$ cat config.mk
export PLATFORM = ihp-sg13g2
export DESIGN_NAME = urv_mem_arbiter_flat
export DESIGN_NICKNAME = d
export VERILOG_FILES = /design/src/rtl/urv_mem_arbiter_if.sv /design/src/rtl/urv_mem_arbiter.sv /design/src/flat_wrapper.sv
export SDC_FILE = /design/constraint.sdc
export NUM_CORES = 1
export LEC_CHECK = 0
export ABC_CLOCK_PERIOD_IN_PS = 1300
export BUFFER_PORTS_ARGS = -buffer_cell sg13g2_buf_4
export CAP_MARGIN = 20
export CORE_MARGIN = 20
export CORE_UTILIZATION = 40
export DETAILED_ROUTE_END_ITERATION = 10
export GPL_TIMING_DRIVEN = 0
export PLACE_DENSITY = 0.83
export SLEW_MARGIN = 20
export SYNTH_ARGS = -nofsm -noshare
export SYNTH_HDL_FRONTEND = slang
export SYNTH_SLANG_ARGS = --single-unit
$ cat constraint.sdc
create_clock -name clk_i -period 1.3 [get_ports clk_i]
set_input_delay 0.065 -clock clk_i [delete_from_list [all_inputs] [get_ports clk_i]]
set_output_delay 0.065 -clock clk_i [all_outputs]
set_load 0.01 [all_outputs]
$ cat src/rtl/urv_mem_arbiter_if.sv
// rtl/urv_mem_arbiter_if.sv - fetch, data, host and RAM signal bundle for urv_mem_arbiter
interface urv_mem_arbiter_if #(
  parameter int g_addr_width = 16
);
  logic [31:0]             im_addr_i;
  logic [31:0]             im_data_o;
  logic                    im_valid_o;
  logic [31:0]             dm_addr_i;
  logic [31:0]             dm_data_s_i;
  logic [3:0]              dm_data_select_i;
  logic                    dm_load_i;
  logic                    dm_store_i;
  logic                    dm_ready_o;
  logic [31:0]             dm_data_l_o;
  logic                    dm_load_done_o;
  logic                    dm_store_done_o;
  logic                    host_req_i;
  logic                    host_we_i;
  logic [31:0]             host_addr_i;
  logic [31:0]             host_data_i;
  logic                    host_ack_o;
  logic [31:0]             host_data_o;
  logic [g_addr_width-1:0] mem_addr_o;
  logic [31:0]             mem_data_o;
  logic [3:0]              mem_be_o;
  logic                    mem_we_o;
  logic [31:0]             mem_data_i;

  modport master (
    output im_addr_i, dm_addr_i, dm_data_s_i, dm_data_select_i, dm_load_i, dm_store_i,
    output host_req_i, host_we_i, host_addr_i, host_data_i, mem_data_i,
    input  im_data_o, im_valid_o, dm_ready_o, dm_data_l_o, dm_load_done_o, dm_store_done_o,
    input  host_ack_o, host_data_o, mem_addr_o, mem_data_o, mem_be_o, mem_we_o
  );

  modport slave (
    input  im_addr_i, dm_addr_i, dm_data_s_i, dm_data_select_i, dm_load_i, dm_store_i,
    input  host_req_i, host_we_i, host_addr_i, host_data_i, mem_data_i,
    output im_data_o, im_valid_o, dm_ready_o, dm_data_l_o, dm_load_done_o, dm_store_done_o,
    output host_ack_o, host_data_o, mem_addr_o, mem_data_o, mem_be_o, mem_we_o
  );
endinterface

$ cat src/rtl/urv_mem_arbiter.sv
// rtl/urv_mem_arbiter.sv - single-port RAM arbiter: data > host > fetch, with fetch starvation guard
module urv_mem_arbiter #(
  parameter int g_mem_words          = 65536,
  parameter int g_addr_width         = 16,
  parameter int g_fetch_starve_limit = 4
) (
  input  logic                    clk_i,
  input  logic                    rst_i,
  urv_mem_arbiter_if.slave        bus
);
  localparam int AW = g_addr_width;
  localparam logic [AW-1:0] ADDR_MASK = AW'(g_mem_words - 1);
  localparam logic [3:0]    LIMIT     = 4'(g_fetch_starve_limit);

  typedef enum logic [2:0] {S_IDLE, S_FETCH, S_LOAD, S_STORE, S_HOST} state_t;

  state_t          last_q, grant;
  logic [3:0]      starve_cnt;
  logic            ready_q;
  logic            pend_valid, pend_we;
  logic [AW-1:0]   pend_addr, fetch_word_q;
  logic [31:0]     pend_data;
  logic [3:0]      pend_be;

  logic            new_acc, data_req, d_we;
  logic [AW-1:0]   d_addr, m_addr;
  logic [31:0]     d_data, m_data;
  logic [3:0]      d_be, m_be;
  logic            m_we;

  function automatic logic [AW-1:0] word_of(input logic [31:0] byte_addr);
    return byte_addr[AW+1:2] & ADDR_MASK;
  endfunction

  always_comb begin
    new_acc  = ready_q & (bus.dm_load_i | bus.dm_store_i);
    data_req = new_acc | pend_valid;
    // a simultaneous load is dropped: dm_store_i alone decides the direction
    d_we     = pend_valid ? pend_we   : bus.dm_store_i;
    d_addr   = pend_valid ? pend_addr : word_of(bus.dm_addr_i);
    d_data   = pend_valid ? pend_data : bus.dm_data_s_i;
    d_be     = pend_valid ? pend_be   : (bus.dm_store_i ? bus.dm_data_select_i : 4'hF);

    grant = S_FETCH;
    if (starve_cnt == LIMIT)                        grant = S_FETCH;
    else if (data_req)                              grant = d_we ? S_STORE : S_LOAD;
    else if (bus.host_req_i && last_q != S_HOST)    grant = S_HOST;

    m_addr = word_of(bus.im_addr_i);
    m_data = '0;
    m_be   = 4'hF;
    m_we   = 1'b0;
    case (grant)
      S_LOAD, S_STORE: begin
        m_addr = d_addr;
        m_data = d_data;
        m_be   = d_be;
        m_we   = d_we;
      end
      S_HOST: begin
        m_addr = word_of(bus.host_addr_i);
        m_data = bus.host_data_i;
        m_we   = bus.host_we_i;
      end
      default: ;
    endcase
  end

  assign bus.mem_addr_o = rst_i ? '0 : m_addr;
  assign bus.mem_data_o = rst_i ? '0 : m_data;
  assign bus.mem_be_o   = rst_i ? '0 : m_be;
  assign bus.mem_we_o   = rst_i ? 1'b0 : m_we;

  always_ff @(posedge clk_i) begin
    if (rst_i) begin
      last_q       <= S_IDLE;
      starve_cnt   <= '0;
      ready_q      <= 1'b1;
      pend_valid   <= 1'b0;
      pend_we      <= 1'b0;
      pend_addr    <= '0;
      pend_data    <= '0;
      pend_be      <= '0;
      fetch_word_q <= '0;
    end else begin
      last_q <= grant;
      if (grant == S_FETCH) begin
        starve_cnt   <= '0;
        fetch_word_q <= word_of(bus.im_addr_i);
      end else if (starve_cnt != LIMIT) begin
        starve_cnt <= starve_cnt + 4'd1;
      end
      // an accepted pulse that lost to a forced fetch waits here for the next cycle
      if (grant == S_LOAD || grant == S_STORE) begin
        pend_valid <= 1'b0;
      end else if (new_acc) begin
        pend_valid <= 1'b1;
        pend_we    <= d_we;
        pend_addr  <= d_addr;
        pend_data  <= d_data;
        pend_be    <= d_be;
      end
      ready_q <= !(data_req && grant != S_LOAD && grant != S_STORE);
    end
  end

  assign bus.dm_ready_o      = ready_q;
  assign bus.dm_load_done_o  = (last_q == S_LOAD);
  assign bus.dm_store_done_o = (last_q == S_STORE);
  assign bus.dm_data_l_o     = bus.dm_load_done_o ? bus.mem_data_i : '0;
  assign bus.host_ack_o      = (last_q == S_HOST);
  assign bus.host_data_o     = bus.host_ack_o ? bus.mem_data_i : '0;
  assign bus.im_valid_o      = (last_q == S_FETCH) && (word_of(bus.im_addr_i) == fetch_word_q);
  assign bus.im_data_o       = bus.im_valid_o ? bus.mem_data_i : '0;

  logic unused_addr_bits;
  assign unused_addr_bits = ^{bus.im_addr_i[31:AW+2], bus.im_addr_i[1:0],
                              bus.dm_addr_i[31:AW+2], bus.dm_addr_i[1:0],
                              bus.host_addr_i[31:AW+2], bus.host_addr_i[1:0]};
endmodule

$ cat src/flat_wrapper.sv
// flat-port wrapper written by rule: the top's interface ports become plain ports
module urv_mem_arbiter_flat 
#(
  parameter int g_mem_words          = 65536,
  parameter int g_addr_width         = 16,
  parameter int g_fetch_starve_limit = 4
)
  (clk_i, rst_i, bus_im_addr_i, bus_dm_addr_i, bus_dm_data_s_i, bus_dm_data_select_i, bus_dm_load_i, bus_dm_store_i, bus_host_req_i, bus_host_we_i, bus_host_addr_i, bus_host_data_i, bus_mem_data_i, bus_im_data_o, bus_im_valid_o, bus_dm_ready_o, bus_dm_data_l_o, bus_dm_load_done_o, bus_dm_store_done_o, bus_host_ack_o, bus_host_data_o, bus_mem_addr_o, bus_mem_data_o, bus_mem_be_o, bus_mem_we_o);
  urv_mem_arbiter_if #(.g_addr_width(g_addr_width)) bus_i ();
  input  logic clk_i;
  input  logic rst_i;
  input wire logic [$bits(bus_i.im_addr_i)-1:0] bus_im_addr_i;
  input wire logic [$bits(bus_i.dm_addr_i)-1:0] bus_dm_addr_i;
  input wire logic [$bits(bus_i.dm_data_s_i)-1:0] bus_dm_data_s_i;
  input wire logic [$bits(bus_i.dm_data_select_i)-1:0] bus_dm_data_select_i;
  input wire logic [$bits(bus_i.dm_load_i)-1:0] bus_dm_load_i;
  input wire logic [$bits(bus_i.dm_store_i)-1:0] bus_dm_store_i;
  input wire logic [$bits(bus_i.host_req_i)-1:0] bus_host_req_i;
  input wire logic [$bits(bus_i.host_we_i)-1:0] bus_host_we_i;
  input wire logic [$bits(bus_i.host_addr_i)-1:0] bus_host_addr_i;
  input wire logic [$bits(bus_i.host_data_i)-1:0] bus_host_data_i;
  input wire logic [$bits(bus_i.mem_data_i)-1:0] bus_mem_data_i;
  output wire logic [$bits(bus_i.im_data_o)-1:0] bus_im_data_o;
  output wire logic [$bits(bus_i.im_valid_o)-1:0] bus_im_valid_o;
  output wire logic [$bits(bus_i.dm_ready_o)-1:0] bus_dm_ready_o;
  output wire logic [$bits(bus_i.dm_data_l_o)-1:0] bus_dm_data_l_o;
  output wire logic [$bits(bus_i.dm_load_done_o)-1:0] bus_dm_load_done_o;
  output wire logic [$bits(bus_i.dm_store_done_o)-1:0] bus_dm_store_done_o;
  output wire logic [$bits(bus_i.host_ack_o)-1:0] bus_host_ack_o;
  output wire logic [$bits(bus_i.host_data_o)-1:0] bus_host_data_o;
  output wire logic [$bits(bus_i.mem_addr_o)-1:0] bus_mem_addr_o;
  output wire logic [$bits(bus_i.mem_data_o)-1:0] bus_mem_data_o;
  output wire logic [$bits(bus_i.mem_be_o)-1:0] bus_mem_be_o;
  output wire logic [$bits(bus_i.mem_we_o)-1:0] bus_mem_we_o;
  assign bus_i.im_addr_i = bus_im_addr_i;
  assign bus_i.dm_addr_i = bus_dm_addr_i;
  assign bus_i.dm_data_s_i = bus_dm_data_s_i;
  assign bus_i.dm_data_select_i = bus_dm_data_select_i;
  assign bus_i.dm_load_i = bus_dm_load_i;
  assign bus_i.dm_store_i = bus_dm_store_i;
  assign bus_i.host_req_i = bus_host_req_i;
  assign bus_i.host_we_i = bus_host_we_i;
  assign bus_i.host_addr_i = bus_host_addr_i;
  assign bus_i.host_data_i = bus_host_data_i;
  assign bus_i.mem_data_i = bus_mem_data_i;
  assign bus_im_data_o = bus_i.im_data_o;
  assign bus_im_valid_o = bus_i.im_valid_o;
  assign bus_dm_ready_o = bus_i.dm_ready_o;
  assign bus_dm_data_l_o = bus_i.dm_data_l_o;
  assign bus_dm_load_done_o = bus_i.dm_load_done_o;
  assign bus_dm_store_done_o = bus_i.dm_store_done_o;
  assign bus_host_ack_o = bus_i.host_ack_o;
  assign bus_host_data_o = bus_i.host_data_o;
  assign bus_mem_addr_o = bus_i.mem_addr_o;
  assign bus_mem_data_o = bus_i.mem_data_o;
  assign bus_mem_be_o = bus_i.mem_be_o;
  assign bus_mem_we_o = bus_i.mem_we_o;
  urv_mem_arbiter #(.g_mem_words(g_mem_words), .g_addr_width(g_addr_width), .g_fetch_starve_limit(g_fetch_starve_limit)) u_core (.clk_i(clk_i), .rst_i(rst_i), .bus(bus_i));
endmodule
* Yosys cells after proc, flatten, opt, wreduce, memory -nomap -nowiden
Index checks and enable logic that the tools add are counted.
** Operators by class
- $add $sub $neg :: 1
- Equality and inequality tests :: 14
- Muxes and demuxes :: 20
- Bitwise gates (word level) :: 4
- Reduce and logical (&&, ||, !) cells :: 10
** Operator list (number)
- 32-bit two-way mux :: 5
- 32-bit one-hot mux with 2 select lines :: 1
- 16-bit two-way mux :: 2
- 16-bit one-hot mux with 2 select lines :: 1
- 16-bit equality test :: 1
- 4-bit two-way mux :: 4
- 3-bit by 2-bit equality test with 1-bit output (second input constant) :: 4
- 3-bit two-way mux :: 3
- 3-bit by 1-bit equality test with 1-bit output (second input constant) :: 2
- 3-bit equality test (second input constant) :: 2
- 3-bit by 2-bit != test with 1-bit output (second input constant) :: 2
- 2-bit OR reduction :: 3
- 4-bit by 1-bit adder with 4-bit output (second input constant) :: 1
- 4-bit by 3-bit equality test with 1-bit output (second input constant) :: 1
- 1-bit logical AND :: 4
- 4-bit by 3-bit != test with 1-bit output (second input constant) :: 1
- 1-bit two-way mux :: 3
- 3-bit != test (second input constant) :: 1
- 1-bit bitwise OR :: 2
- 1-bit one-hot mux with 2 select lines :: 1
- 2-bit AND reduction :: 1
- 1-bit AND :: 1
- 1-bit zero test :: 1
- 1-bit logical OR :: 1
- 1-bit NOT :: 1
** Word-level totals
- Register bits after elaboration :: 78
- Input bits :: 202
- Output and inout port bits :: 154

* Longest topological paths before layout
Gate-level depths: netlist of the first run.
- Depth in word-level cells :: 9
- Gate-level depth with buffers :: 8

* Least setup slack after synthesis of the first run
No wires, ideal clock.
- Path kind :: reg-to-output
- Start :: register u_core.fetch_word_q[12]
- End :: output port bus_im_data_o[22]
- Arrival :: 1130 ps
- Required time :: 1235 ps
- Slack :: 105 ps
- Cell stages (with the launch flop) :: 7
- Buffers on the path :: 1
- Cell sequence :: dfrbpq_1 -> xor2_1 -> nor4_1 -> nand4_1 -> nor4_2 -> buf_8 -> and2_1
** On the way
- Word-level cells in the longest chain between the ends :: 3
** Ends and longest elaborated chain
- start, declared :: RTL line urv_mem_arbiter.sv:21 : logic [AW-1:0] pend_addr, fetch_word_q;
- start signal, assigned :: RTL line urv_mem_arbiter.sv:89 : fetch_word_q <= word_of(bus.im_addr_i);
- 16-bit equality test :: RTL line urv_mem_arbiter.sv:113 : assign bus.im_valid_o = (last_q == S_FETCH) && (word_of(bus.im_addr_i) == fetch_word_q);
- 1-bit logical AND :: RTL line urv_mem_arbiter.sv:113
- named net bus_im_valid_o :: RTL line flat_wrapper.sv:24 : output wire logic [$bits(bus_i.im_valid_o)-1:0] bus_im_valid_o;
- 32-bit two-way mux :: RTL line urv_mem_arbiter.sv:114 : assign bus.im_data_o = bus.im_valid_o ? bus.mem_data_i : '0;
- end, declared :: RTL line flat_wrapper.sv:23 : output wire logic [$bits(bus_i.im_data_o)-1:0] bus_im_data_o;
The timed path passes the listed nets, and every way through them passes these cells.

* Worst setup path in the final report of the first run
- Start :: register u_core.ready_q, in the netlist u_core.bus.dm_ready_o
- End :: output port bus_mem_data_o[18]
** On the way
- Word-level cells in the longest chain between the ends :: 8
** Ends and longest elaborated chain
- start, declared :: RTL line urv_mem_arbiter.sv:19 : logic ready_q;
- start signal, assigned :: RTL line urv_mem_arbiter.sv:103 : ready_q <= !(data_req && grant != S_LOAD && grant != S_STORE);
- 1-bit AND (*) :: RTL line urv_mem_arbiter.sv:36 : new_acc = ready_q & (bus.dm_load_i | bus.dm_store_i);
- 1-bit bitwise OR (*) :: RTL line urv_mem_arbiter.sv:37 : data_req = new_acc | pend_valid;
- 3-bit two-way mux (*) :: RTL line urv_mem_arbiter.sv:46 : else if (data_req) grant = d_we ? S_STORE : S_LOAD;
- 3-bit two-way mux (*) :: RTL line urv_mem_arbiter.sv:45 : if (starve_cnt == LIMIT) grant = S_FETCH;
- 3-bit by 2-bit equality test with 1-bit output :: RTL line urv_mem_arbiter.sv:53 : case (grant)
- 2-bit OR reduction :: RTL line urv_mem_arbiter.sv:53
- 32-bit one-hot mux with 2 select lines (*) :: RTL line urv_mem_arbiter.sv:53
- 32-bit two-way mux (*) :: RTL line urv_mem_arbiter.sv:70 : assign bus.mem_data_o = rst_i ? '0 : m_data;
- end, declared :: RTL line flat_wrapper.sv:32 : output wire logic [$bits(bus_i.mem_data_o)-1:0] bus_mem_data_o;
Mark *: on every way between the ends. The rest lies on a longest branch, timed or not.

==> run summary, run 1 <==
Status = finished, violations left
Failing checks = fanout limit, setup timing
Hold_ws = 0.1001 ns
YS warnings = 1
Tcrit/Tclk final = 132.6%
Syn Inst Count = 664
Metal3 routed WL = 20.25 mm
Leak Pwr = 484.7 nW
DIE WIDTH = 193.0 µm
Pwr Density = 394.6 nW/µm²
Highest routed layer = Metal5
WL Metal2 = 22.80 mm
Seq/Total Area, Yosys = 40.81%
Routed vias = 7,773
H-tree Lvls = 4
DR WL Metal4 = 4.623 mm
Clk_skew = 0.007440 ns
RSZ-0062 raised after global routing = yes
Hold path depth = 4
Ratio of cells with drive above 1 in the final layout = 47.57%
WL/cell = 38.63 µm
Ant diodes = 0
Final Routed Wirelength = 47.75 mm
Die height = 193.0 µm
Synth cell types = 25
Post-DP HPWL = 26.81 mm
Register-to-Register Path Depth = 12
Peak supply drop = 7.654 mV
Drt drc = 0
Final net count = 1,438
Startpoint types = register
Min cycle time layout = 1.724 ns
Crit path DAT = 1.66 ns
GP Congestion = 0.6089
CP endpoint kind = primary output
Pins Over Slew Limit = 0
MaxCap Viol Count = 0
Via density = 6.289
Worst Max-Slew Pin Slew = 0.2862 ns
Clock-pin slew on the worst setup and hold paths = 0.03 ns
Critical Path Max Stage Delay = 0.19 ns
Clock Sinks = 78
Post-DRT Antenna Nets = 0
# setup viols final = 137
Relative slew slack = 88.58%
Drt first pass iters = 5
Mean Syn Cell Area = 14.10 µm²
Fillcell total = 498
Largest fanout on the critical path = 8
Dpl cells = 1,091
CTS buffer count = 17
WP data required = 1.24 ns
CTS root buf = buf_8
Cell mode on critical path = buf_2
Maximum clock path buffer count = 2
Final worst slack = -0.4243 ns
CP cell instances = o21ai_1, buf_2, buf_1, nor2b_2, nor3_2, buf_2, buf_2, buf_8, buf_16, a22oi_1, inv_2, buf_8
Area of the core = 22,500 µm²
Final Non-Filler Cells = 1,236
Starting DRT DRC Count = 736
Reg area = 3843 µm²
Max-fanout violation count = 1
Register bit total from synthesis = 78
Total grt overflow = 0
Multi-input logic area = 5336 µm²
DIE AREA = 37,250 µm²
PortBufs = 306
Hold Fails Final Rpt = 0
Pre-CTS setup slack = -0.3781 ns
Initial antenna violation count = 0
First-pass GRT wire length = 53.13 mm
Vias in the first global route = 6,579
Worst path slowest cell = dfrbpq_1
Area Overhead vs Synth = 112.8%
Power consumption = 7.865 mW
Min-Delay Path Class = primary input to register
Clock Latency Late Sink = 0.30 ns
Cell Rows = 39
Fmax = 579.9 MHz
CTS tree = done
Ports = 356
Setup CP Type = register to primary output
Largest net degree at the start of global routing = 17
Tap cell count = 0
Total GRT Usage = 12.96%
Starting Density = 41.61%
Synthesized area = 9364 µm²
-- cell families (layout without fill, tap and decap cells) --
logic type | after synthesis | after routing | share of synthesized area, %
simple gates | 278 | 278 | 24.57
compound gates | 126 | 126 | 13.18
buf+inv | 111 | 606 | 8.527
flops | 78 | 78 | 40.81
mux | 51 | 51 | 9.884
xor+xnor | 19 | 19 | 2.946
other cells | 1 | 78 | 0.07752
-- through the flow --
step	setup TNS, ns	cell area [µm²]	util (%)
6_report	-37.54	19930	88.57
5_1_grt	-50.52	19930	88.57
4_1_cts	-17.23	18070	80.30
3_5_place_dp	-20.49	14680	65.26
3_3_place_gp	-5.211	14360	63.84
2_1_floorplan	0	9923	-
-- where the power goes --
| part | internal [mW] | switching [mW] |
|---|---|---|
| clock network | 1.85 | 0.918 |
| registers | 3.34 | 0.0395 |
| logic | 0.998 | 0.721 |
| total | 6.19 | 1.68 |
-- cells in the final DEF, fill, tap and decap left out, types with 11 or more instances in the layout --
cell and n:
a21oi_2 46, a22oi_1 49, and2_1 90, buf_1 50, buf_16 45, buf_2 28
buf_4 261, buf_8 100, dfrbpq_1 66, dfrbpq_2 12, dlygate4sd3_1 64, inv_1 49
mux2_1 51, nand2_1 72, nand2_2 57, nor2_1 11, o21ai_1 23, tiehi 78
xor2_1 17
-- synthesized netlist by cell type, drive strengths merged --
cell type  instances  area (µm²)
xor2              17       246.8
dfrbpq            78        3821
a21oi             53       480.8
nand2            129       936.2
and2              98       889.1
buf               55       493.5
tiehi              1       7.258
a21o               1       12.70
nand4              2       21.77
nor4               7       97.98
xnor2              2       29.03
nor3               9       81.65
a22oi             49       531.6
nor2b              1       9.072
nand3              2       18.14
or3                1       12.70
nor2              18       130.6
mux2              51       925.3
inv               56       304.8
nand3b             1       12.70
nand2b            10       90.72
o21ai             23       208.7
-- critical path: cells and delay by family (launching register included) --
| family | cells | cell delay, ns |
|---|---|---|
| buf+inv | 8 | 0.75 |
| compound gates | 2 | 0.22 |
| simple gates | 2 | 0.21 |
| flops | 1 | 0.19 |
-- what timing repair did --
item                                    CTS  global route
hold buffers                             64             0
pin swaps                                76           103
resized for setup                       196           240
setup buffers                            32            53
endpoints found under the setup margin  194           207
endpoints found under the hold margin    64             0
-- area by class of cell --
cell class | instances | area share, %
sequential | 78 | 19.28
tie | 78 | 2.840
inverter | 56 | 1.629
clock inverter | 2 | 0.05462
multi-input combinational | 474 | 26.77
clock buffer | 17 | 3.760
timing repair buffer | 489 | 42.14
buffer | 42 | 3.523
-- final timing paths --
path	start	to	slack [ns]
worst max-delay path	u_core.bus.dm_ready_o$_SDFF_PP1_	bus_mem_data_o[18]	-0.42
worst min-delay path	bus_dm_data_select_i[3]	u_core.pend_be[3]$_SDFFE_PP0P_	0.10
worst max register to register	u_core.starve_cnt[3]$_SDFFE_PP0P_	u_core.pend_addr[7]$_SDFFE_PP0P_	-0.26
worst min register to register	u_core.starve_cnt[0]$_SDFFE_PP0P_	u_core.starve_cnt[0]$_SDFFE_PP0P_	0.30
-- flip-flops by register name (all words and copies together) (netlist names) --
name / flops
u_core.pend_we: 1
u_core.last_q: 3
u_core.fetch_word_q: 16
u_core.pend_be: 4
u_core.pend_valid: 1
u_core.pend_data: 32
u_core.bus.dm_ready_o: 1
u_core.pend_addr: 16
u_core.starve_cnt: 4
-- metal layers --
metal | GRT usage, % | up-vias
Metal1 | - | 3320
Metal2 | 32.72 | 3823
Metal3 | 20.00 | 624
Metal4 | 0.5079 | 6
Metal5 | 0.09508 | -
(Power assumes the default switching activity.)
==> run 2, diff against run 1 <==
Settings changed: BUFFER_PORTS_ARGS -buffer_cell sg13g2_buf_4 to unset, DONT_BUFFER_PORTS set to 1, GPL_TIMING_DRIVEN 0 to unset, PLACE_DENSITY 0.83 to 0.65, SKIP_CTS_REPAIR_TIMING set to 1.
==> run 2 against run 1 <==
  * The run still ends with fanout limit, setup timing unresolved
  * Global-route usage down 4.2 points
  * Sequential power about the same
  * Routed wire length down 38%
  * Sequential cell count unchanged
  * Worst setup slack better by 0.10 ns
  * Die area unchanged
  * Combinational power down 48%
  * Clock power down 4%
  * Clock-buffer cell count unchanged
  * Utilization down 28 points
  * Maximum frequency up 6.3%
  * Via count down 32%
  * Largest cell class is now multi-input combinational cells
  * Highest routed layer is now Metal4
==> run summary, run 2 (synthesis gave the netlist of run 1 again) <==
Status = finished, violations left
Failing checks = fanout limit, setup timing
Pwr Density = 506.7 nW/µm² (+28%)
Initial antenna violation count = 0 (unchanged)
Total GRT Usage = 8.764% (-4.2 points)
Hold Fails Final Rpt = 0 (unchanged)
Dpl cells = 760 (-30%)
WL/cell = 32.87 µm (-15%)
Largest net degree at the start of global routing = 62 (+45)
Commonest non-fill, non-tap cells in the layout = nand2_1 (98), tiehi (78), and2_1 (71), dfrbpq_1 (71), dlygate4sd3_1 (68)
Area of the core = 22,500 µm² (unchanged)
Drt drc = 0 (unchanged)
Setup CP Type = register to primary output
Switching pwr = 1.287 mW (-23%)
Post-DRT Antenna Nets = 0 (unchanged)
Combinational Power Share = 13.0% (-8.9 points)
PortBufs = 0 (-100%)
Hold_ws = 0.007604 ns (-0.09250 ns)
Fillcell total = 1,106 (+120%)
Leak Pwr = 684.3 nW (+41%)
Relative slew slack = 88.39% (-0.20 points)
Die height = 193.0 µm (unchanged)
Cell Rows = 39 (unchanged)
Ant diodes = 0 (unchanged)
Hold worst-path end = u_core.pend_be[0]$_SDFFE_PP0P_
Via density = 5.818 (-7.5%)
Largest fanout on the critical path = 5 (-3)
Maximum clock path buffer count = 2 (unchanged)
MaxCap Viol Count = 0 (unchanged)
Pre-CTS setup slack = -0.04357 ns (+0.3345 ns)
Final Routed Wirelength = 29.75 mm (-38%)
CTS tree = done
Clock-pin slew on the worst setup and hold paths = 0.03 ns (about the same)
Reg with most FFs = u_core.pend_data
CTS root buf = buf_8
Startpoint types = register
Cell mode on critical path = nor4_2
Max-fanout violation count = 2 (+1)
GP Congestion = 0.6137 (+0.79%)
Starting DRT DRC Count = 241 (-67%)
Clock Latency Late Sink = 0.29 ns (about the same)
Vias in the first global route = 4,615 (-30%)
Dpl cell area = 10,090 µm² (-31%)
CTS buffer count = 17 (unchanged)
Largest registers = u_core.pend_data: 32 flops, u_core.fetch_word_q: 16 flops, u_core.pend_addr: 16 flops
Final Non-Filler Cells = 905 (-27%)
Int Pwr = 5.645 mW (-8.7%)
Final net count = 1,107 (-23%)
Peak supply drop = 12.69 mV (+66%)
Ports = 356 (unchanged)
H-tree Lvls = 4 (unchanged)
Worst Max-Slew Pin Slew = 0.2911 ns (+0.004895 ns)
Crit path DAT = 1.56 ns (-0.10 ns)
Routed vias = 5,265 (-32%)
Tcrit/Tclk final = 124.7% (-7.9 points)
Max FFs per register = 32 (unchanged)
DIE WIDTH = 193.0 µm (unchanged)
Critical Path Max Stage Delay = 0.19 ns (about the same)
Worst hold start = bus_dm_data_select_i[0]
Min cycle time layout = 1.621 ns (-0.1029 ns)
Crit. Startpoint = u_core.fetch_word_q[5]$_SDFFE_PP0P_
Clock Sinks = 78 (unchanged)
Post-DP HPWL = 21.37 mm (-20%)
Final worst slack = -0.3214 ns (+0.1029 ns)
Area Overhead vs Synth = 46.12%
Min-Delay Path Class = primary input to register
CP cell instances = xor2_1, nor4_2, nand4_1, nor4_2, buf_2, buf_8, buf_1, and2_2
RSZ-0062 raised after global routing = yes
Pins Over Slew Limit = 0 (unchanged)
Critical R2R Launch = u_core.bus.dm_ready_o$_SDFF_PP1_
Tap cell count = 0 (unchanged)
WP data required = 1.24 ns (about the same)
CP endpoint kind = primary output
Most common cell after layout, fill and taps aside = nand2_1
Ratio of cells with drive above 1 in the final layout = 22.65% (-25 points)
R2r setup slk = 0.04 ns (+0.30 ns)
Worst path slowest cell = dfrbpq_1
Hold path depth = 3 (-1)
Starting Density = 41.61% (unchanged)
Switching part of the total = 18.56% (-2.8 points)
# setup viols final = 83 (-39%)
Register-to-Register Path Depth = 10 (-2)
DIE AREA = 37,250 µm² (unchanged)
Final Cell Area = 13,680 µm² (-31%)
Total grt overflow = 0 (unchanged)
Clock Power Share = 38.4% (+3.3 points)
Clk_skew = 0.005415 ns (-0.002024 ns)
Sequential share of power = 48.7% (+5.7 points)
First-pass GRT wire length = 35.80 mm (-33%)
Finished Core Util = 60.80% (-28 points)
Fmax = 616.7 MHz (+6.3%)
FF-to-FF End = u_core.fetch_word_q[7]$_SDFFE_PP0P_
Drt first pass iters = 4 (-1)
[run 2: power groups by stage]
| stage | clock network (mW) | logic, mW | registers (mW) |
|---|---|---|---|
| finish | 2.66 | 0.899 | 3.37 |
| global route | 2.81 | 0.963 | 3.38 |
| CTS | 2.72 | 0.529 | 3.37 |
| global placement | 0 | 0.522 | 3.39 |
| floorplan | 0 | 0.413 | 3.39 |
| detailed placement | 0 | 0.527 | 3.40 |
[run 2: per-layer routing]
layer   routed length (µm)  vias up  GRT usage (%)
Metal5                   0        -              0
Metal4                 811        0        0.03628
Metal3               13850      147          14.84
Metal2               15090     2479          20.81
Metal1                   -     2639              -
[run 2: stage by stage]
stage,total power [mW],setup TNS [ns]
3_3_place_gp,3.916,-0.5077
6_report,6.932,-13.26
3_5_place_dp,3.924,-0.6947
4_1_cts,6.621,-26.40
2_1_floorplan,3.798,0
5_1_grt,7.144,-20.50
[run 2: how the worst max path moves through the flow]
stage,endpoint,cells after the start
CTS,bus_im_data_o[19],9
floorplan,bus_im_data_o[22],6
finish,bus_im_data_o[0],8
global route,bus_im_data_o[0],8
global placement,bus_im_data_o[12],9
detailed placement,bus_im_data_o[19],9
[run 2: layout make-up]
class	count	area (µm²)	share of cell area, %
multi-input combinational	474	4984	36.43
tie	78	566.1	4.137
timing repair buffer	200	3172	23.18
inverter	56	366.5	2.679
clock buffer	17	749.3	5.477
sequential	78	3834	28.02
clock inverter	2	10.89	0.07956
[run 2: critical path, delay by kind of cell (launching register included)]
family	cells	cell delay, ns
flops	1	0.19
simple gates	4	0.61
buf+inv	3	0.33
xor+xnor	1	0.13
==> run 3, diff against run 2 <==
Settings changed: ABC_AREA set to 1.
==> run 3 against run 2 <==
  * Critical path depth up 1
  * The run ends with hold timing, fanout limit, setup timing unresolved
  * Synthesized cell count up 21%
  * Clock skew about the same
  * First-iteration DRC count up 30%
  * Clock power about the same
  * Global-route usage up 0.47 points
  * Worst setup slack better by 0.20 ns
  * Register-to-register slack worse by 0.15 ns
  * Cell area down 3.9%
  * Sequential share of layout area up 1.2 points
==> run summary, run 3 <==
Status = finished, violations left
Fmax = 704.4 MHz (+14%)
Metal2 GRT Util = 22.79% (+2.0 points)
Die height = 196.1 µm (+1.6%)
Clock Latency Late Sink = 0.30 ns (about the same)
Pins Over Slew Limit = 0 (unchanged)
Synth top area share = 39.19% (-1.6 points)
Synth cell types = 25 (unchanged)
GP Congestion = 0.6497 (+5.9%)
Hold worst-path end = u_core.fetch_word_q[15]$_SDFFE_PP0P_
Power consumption = 7.172 mW (+3.5%)
Tcrit/Tclk final = 109.2% (-16 points)
First-pass GRT wire length = 39.39 mm (+10%)
Tap cell count = 0 (unchanged)
Most instantiated cells after synthesis = nor2_1 (165), inv_1 (118), a21oi_1 (108), dfrbpq_1 (78), o21ai_1 (69)
Dpl cells = 939 (+24%)
H-tree Lvls = 4 (unchanged)
Register-to-Register Path Depth = 13 (+3)
CP cell instances = inv_4, nor2_1, nand3_1, nor2_1, nand3_1, buf_8, buf_8, nor3_1, buf_2
Largest fanout on the critical path = 7 (+2)
Synthesized area = 9751 µm² (+4.1%)
Min-Delay Path Class = primary input to register
Cell Rows = 40 (+2.6%)
PortBufs = 0 (unchanged)
Reg with most FFs = u_core.pend_data
Via density = 5.781 (-0.64%)
Area Overhead vs Synth = 34.82%
Crit path max-delay family = simple AND/OR/NAND/NOR gates
GRT Max-Usage Layer = Metal2
Area of the core = 23,510 µm² (+4.5%)
Ratio of cells with drive above 1 in the final layout = 24.19% (+1.5 points)
Critical Path Max Stage Delay = 0.20 ns (about the same)
Mean Syn Cell Area = 12.16 µm² (-14%)
Area leader, netlist = dfrbpq_1
Worst path slowest cell = dfrbpq_2
Starting Density = 41.47% (-0.15 points)
Maximum clock path buffer count = 2 (unchanged)
Drt drc = 0 (unchanged)
RSZ-0062 raised after global routing = yes
Final net count = 1,219 (+10%)
MaxCap Viol Count = 0 (unchanged)
CTS buffer count = 17 (unchanged)
WP data required = 1.24 ns (about the same)
CP bufs+invs = 4 (+1)
Ant diodes = 0 (unchanged)
Startpoint types = register
Vias in the first global route = 5,359 (+16%)
Finished Core Util = 55.90% (-4.9 points)
Relative slew slack = 87.39% (-1.0 points)
Metal4 Resource Use GR = 0.04589% (+0.0096 points)
CP endpoint kind = primary output
YS warnings = 1 (unchanged)
Seq/Total Area, Yosys = 39.19% (-1.6 points)
Critical R2R Launch = u_core.last_q[0]$_SDFF_PP0_
Final Routed Wirelength = 29.98 mm (+0.78%)
Peak supply drop = 10.56 mV (-17%)
Failing checks = hold timing, fanout limit, setup timing
Total grt overflow = 0 (unchanged)
CTS root buf = buf_8
Worst Max-Slew Pin Slew = 0.3161 ns (+0.02501 ns)
Routed vias = 5,879 (+12%)
Metal3 usage = 14.95% (+0.11 points)
Ports = 356 (unchanged)
Hold path depth = 1 (-2)
Setup CP Type = register to primary output
Hold_ws = -0.1618 ns (-0.1694 ns)
Most common cell after layout, fill and taps aside = inv_1
Clock-pin slew on the worst setup and hold paths = 0.03 ns (about the same)
Total GRT Usage = 9.230% (+0.47 points)
Max FFs per register = 32 (unchanged)
Leak Pwr = 723.8 nW (+5.8%)
Initial antenna violation count = 0 (unchanged)
R2r setup slk = -0.11 ns (-0.15 ns)
Post-DP HPWL = 23.54 mm (+10%)
FF-to-FF End = u_core.fetch_word_q[0]$_SDFFE_PP0P_
Pwr Density = 545.6 nW/µm² (+7.7%)
WL/cell = 29.48 µm (-10%)
Clock Sinks = 78 (unchanged)
Final Non-Filler Cells = 1,017 (+12%)
Starting DRT DRC Count = 313 (+30%)
Post-DRT Antenna Nets = 0 (unchanged)
Drt first pass iters = 7 (+3)
Synth area leaders = dfrbpq_1 (39%), nor2_1 (12%), a21oi_1 (10%)
Most common cell in the netlist = nor2_1
Min cycle time layout = 1.420 ns (-0.2018 ns)
Hold Fails Final Rpt = 14 (+14)
Crit path DAT = 1.35 ns (-0.21 ns)
Commonest non-fill, non-tap cells in the layout = inv_1 (111), nor2_1 (103), a21oi_1 (103)
Syn Inst Count = 802 (+21%)
Top FF cell, synth = dfrbpq_1
Largest net degree at the start of global routing = 55 (-11%)
CTS tree = done
# setup viols final = 47 (-43%)
DIE WIDTH = 196.1 µm (+1.6%)
Clk_skew = 0.004969 ns (-0.0004464 ns)
Max-fanout violation count = 1 (-1)
DIE AREA = 38,470 µm² (+3.3%)
Worst hold start = rst_i
Register bit total from synthesis = 78 (unchanged)
Final worst slack = -0.1196 ns (+0.2018 ns)
Largest registers = u_core.pend_data: 32 flops, u_core.fetch_word_q: 16 flops, u_core.pend_addr: 16 flops
## run 3: changes by cell type after synthesis, moves of 21 or more
cell     previous run  this run
nor2_1             18       165
and2_1             98         0
nand2_1           129        58
inv_1              56       118
a21oi_1            53       108
mux2_1             51         0
o21ai_1            23        69
nor3_1              9        37
nand3_1             2        23
## run 3: cell type report
class	count	area [µm²]
clock buffers	17	749.3
fillers	1363	10370
flip-flops and latches	78	3836
clock inverters	2	10.89
repair buffers	181	2087
multi-input cells	540	5198
tie cells	78	566.1
inverters	121	698.5
## run 3: worst max-delay path by stage
stage,start,to,slack (ns),depth (start not counted)
after floorplan,u_core.last_q[1]$_SDFF_PP0_,u_core.last_q[0]$_SDFF_PP0_,0.28,9
after global placement,u_core.starve_cnt[0]$_SDFFE_PP0P_,u_core.fetch_word_q[2]$_SDFFE_PP0P_,0.1,9
after detailed placement,u_core.starve_cnt[0]$_SDFFE_PP0P_,u_core.fetch_word_q[2]$_SDFFE_PP0P_,0.08,9
after CTS,u_core.starve_cnt[0]$_SDFFE_PP0P_,bus_mem_addr_o[7],-0.24,8
after global routing,u_core.last_q[2]$_SDFF_PP0_,bus_mem_addr_o[11],-0.25,8
final,u_core.last_q[0]$_SDFF_PP0_,bus_im_data_o[27],-0.12,9
## run 3: metal layers
layer	wire length, µm	share of wire, %
Metal3	13050	44
Metal4	1090	3.6
Metal2	15850	53
Metal5	0	0
## run 3: power by group
group / switching, mW / internal [mW]
registers: 0.0293 / 3.37
logic: 0.714 / 0.425
clock network: 0.787 / 1.84
## run 3: stage by stage
step	instance area (µm²)	setup WS [ns]	hold slack [ns]	setup TNS, ns
after floorplan	10310	0.2850	0.1961	0
after global placement	10780	0.09503	0.1869	0
after detailed placement	10780	0.08218	0.1959	0
after CTS	11540	-0.2412	-0.1170	-15.30
after global routing	13150	-0.2546	-0.1208	-11.02
final	13150	-0.1196	-0.1618	-2.431
## run 3: kinds of logic after synthesis
kind of cell    Yosys count  share of synthesized area [%]
compound gates          222                          21.55
xor+xnor                  8                          1.191
simple gates            310                          25.03
other cells               1                        0.07444
buf+inv                 183                          12.95
flops                    78                          39.19
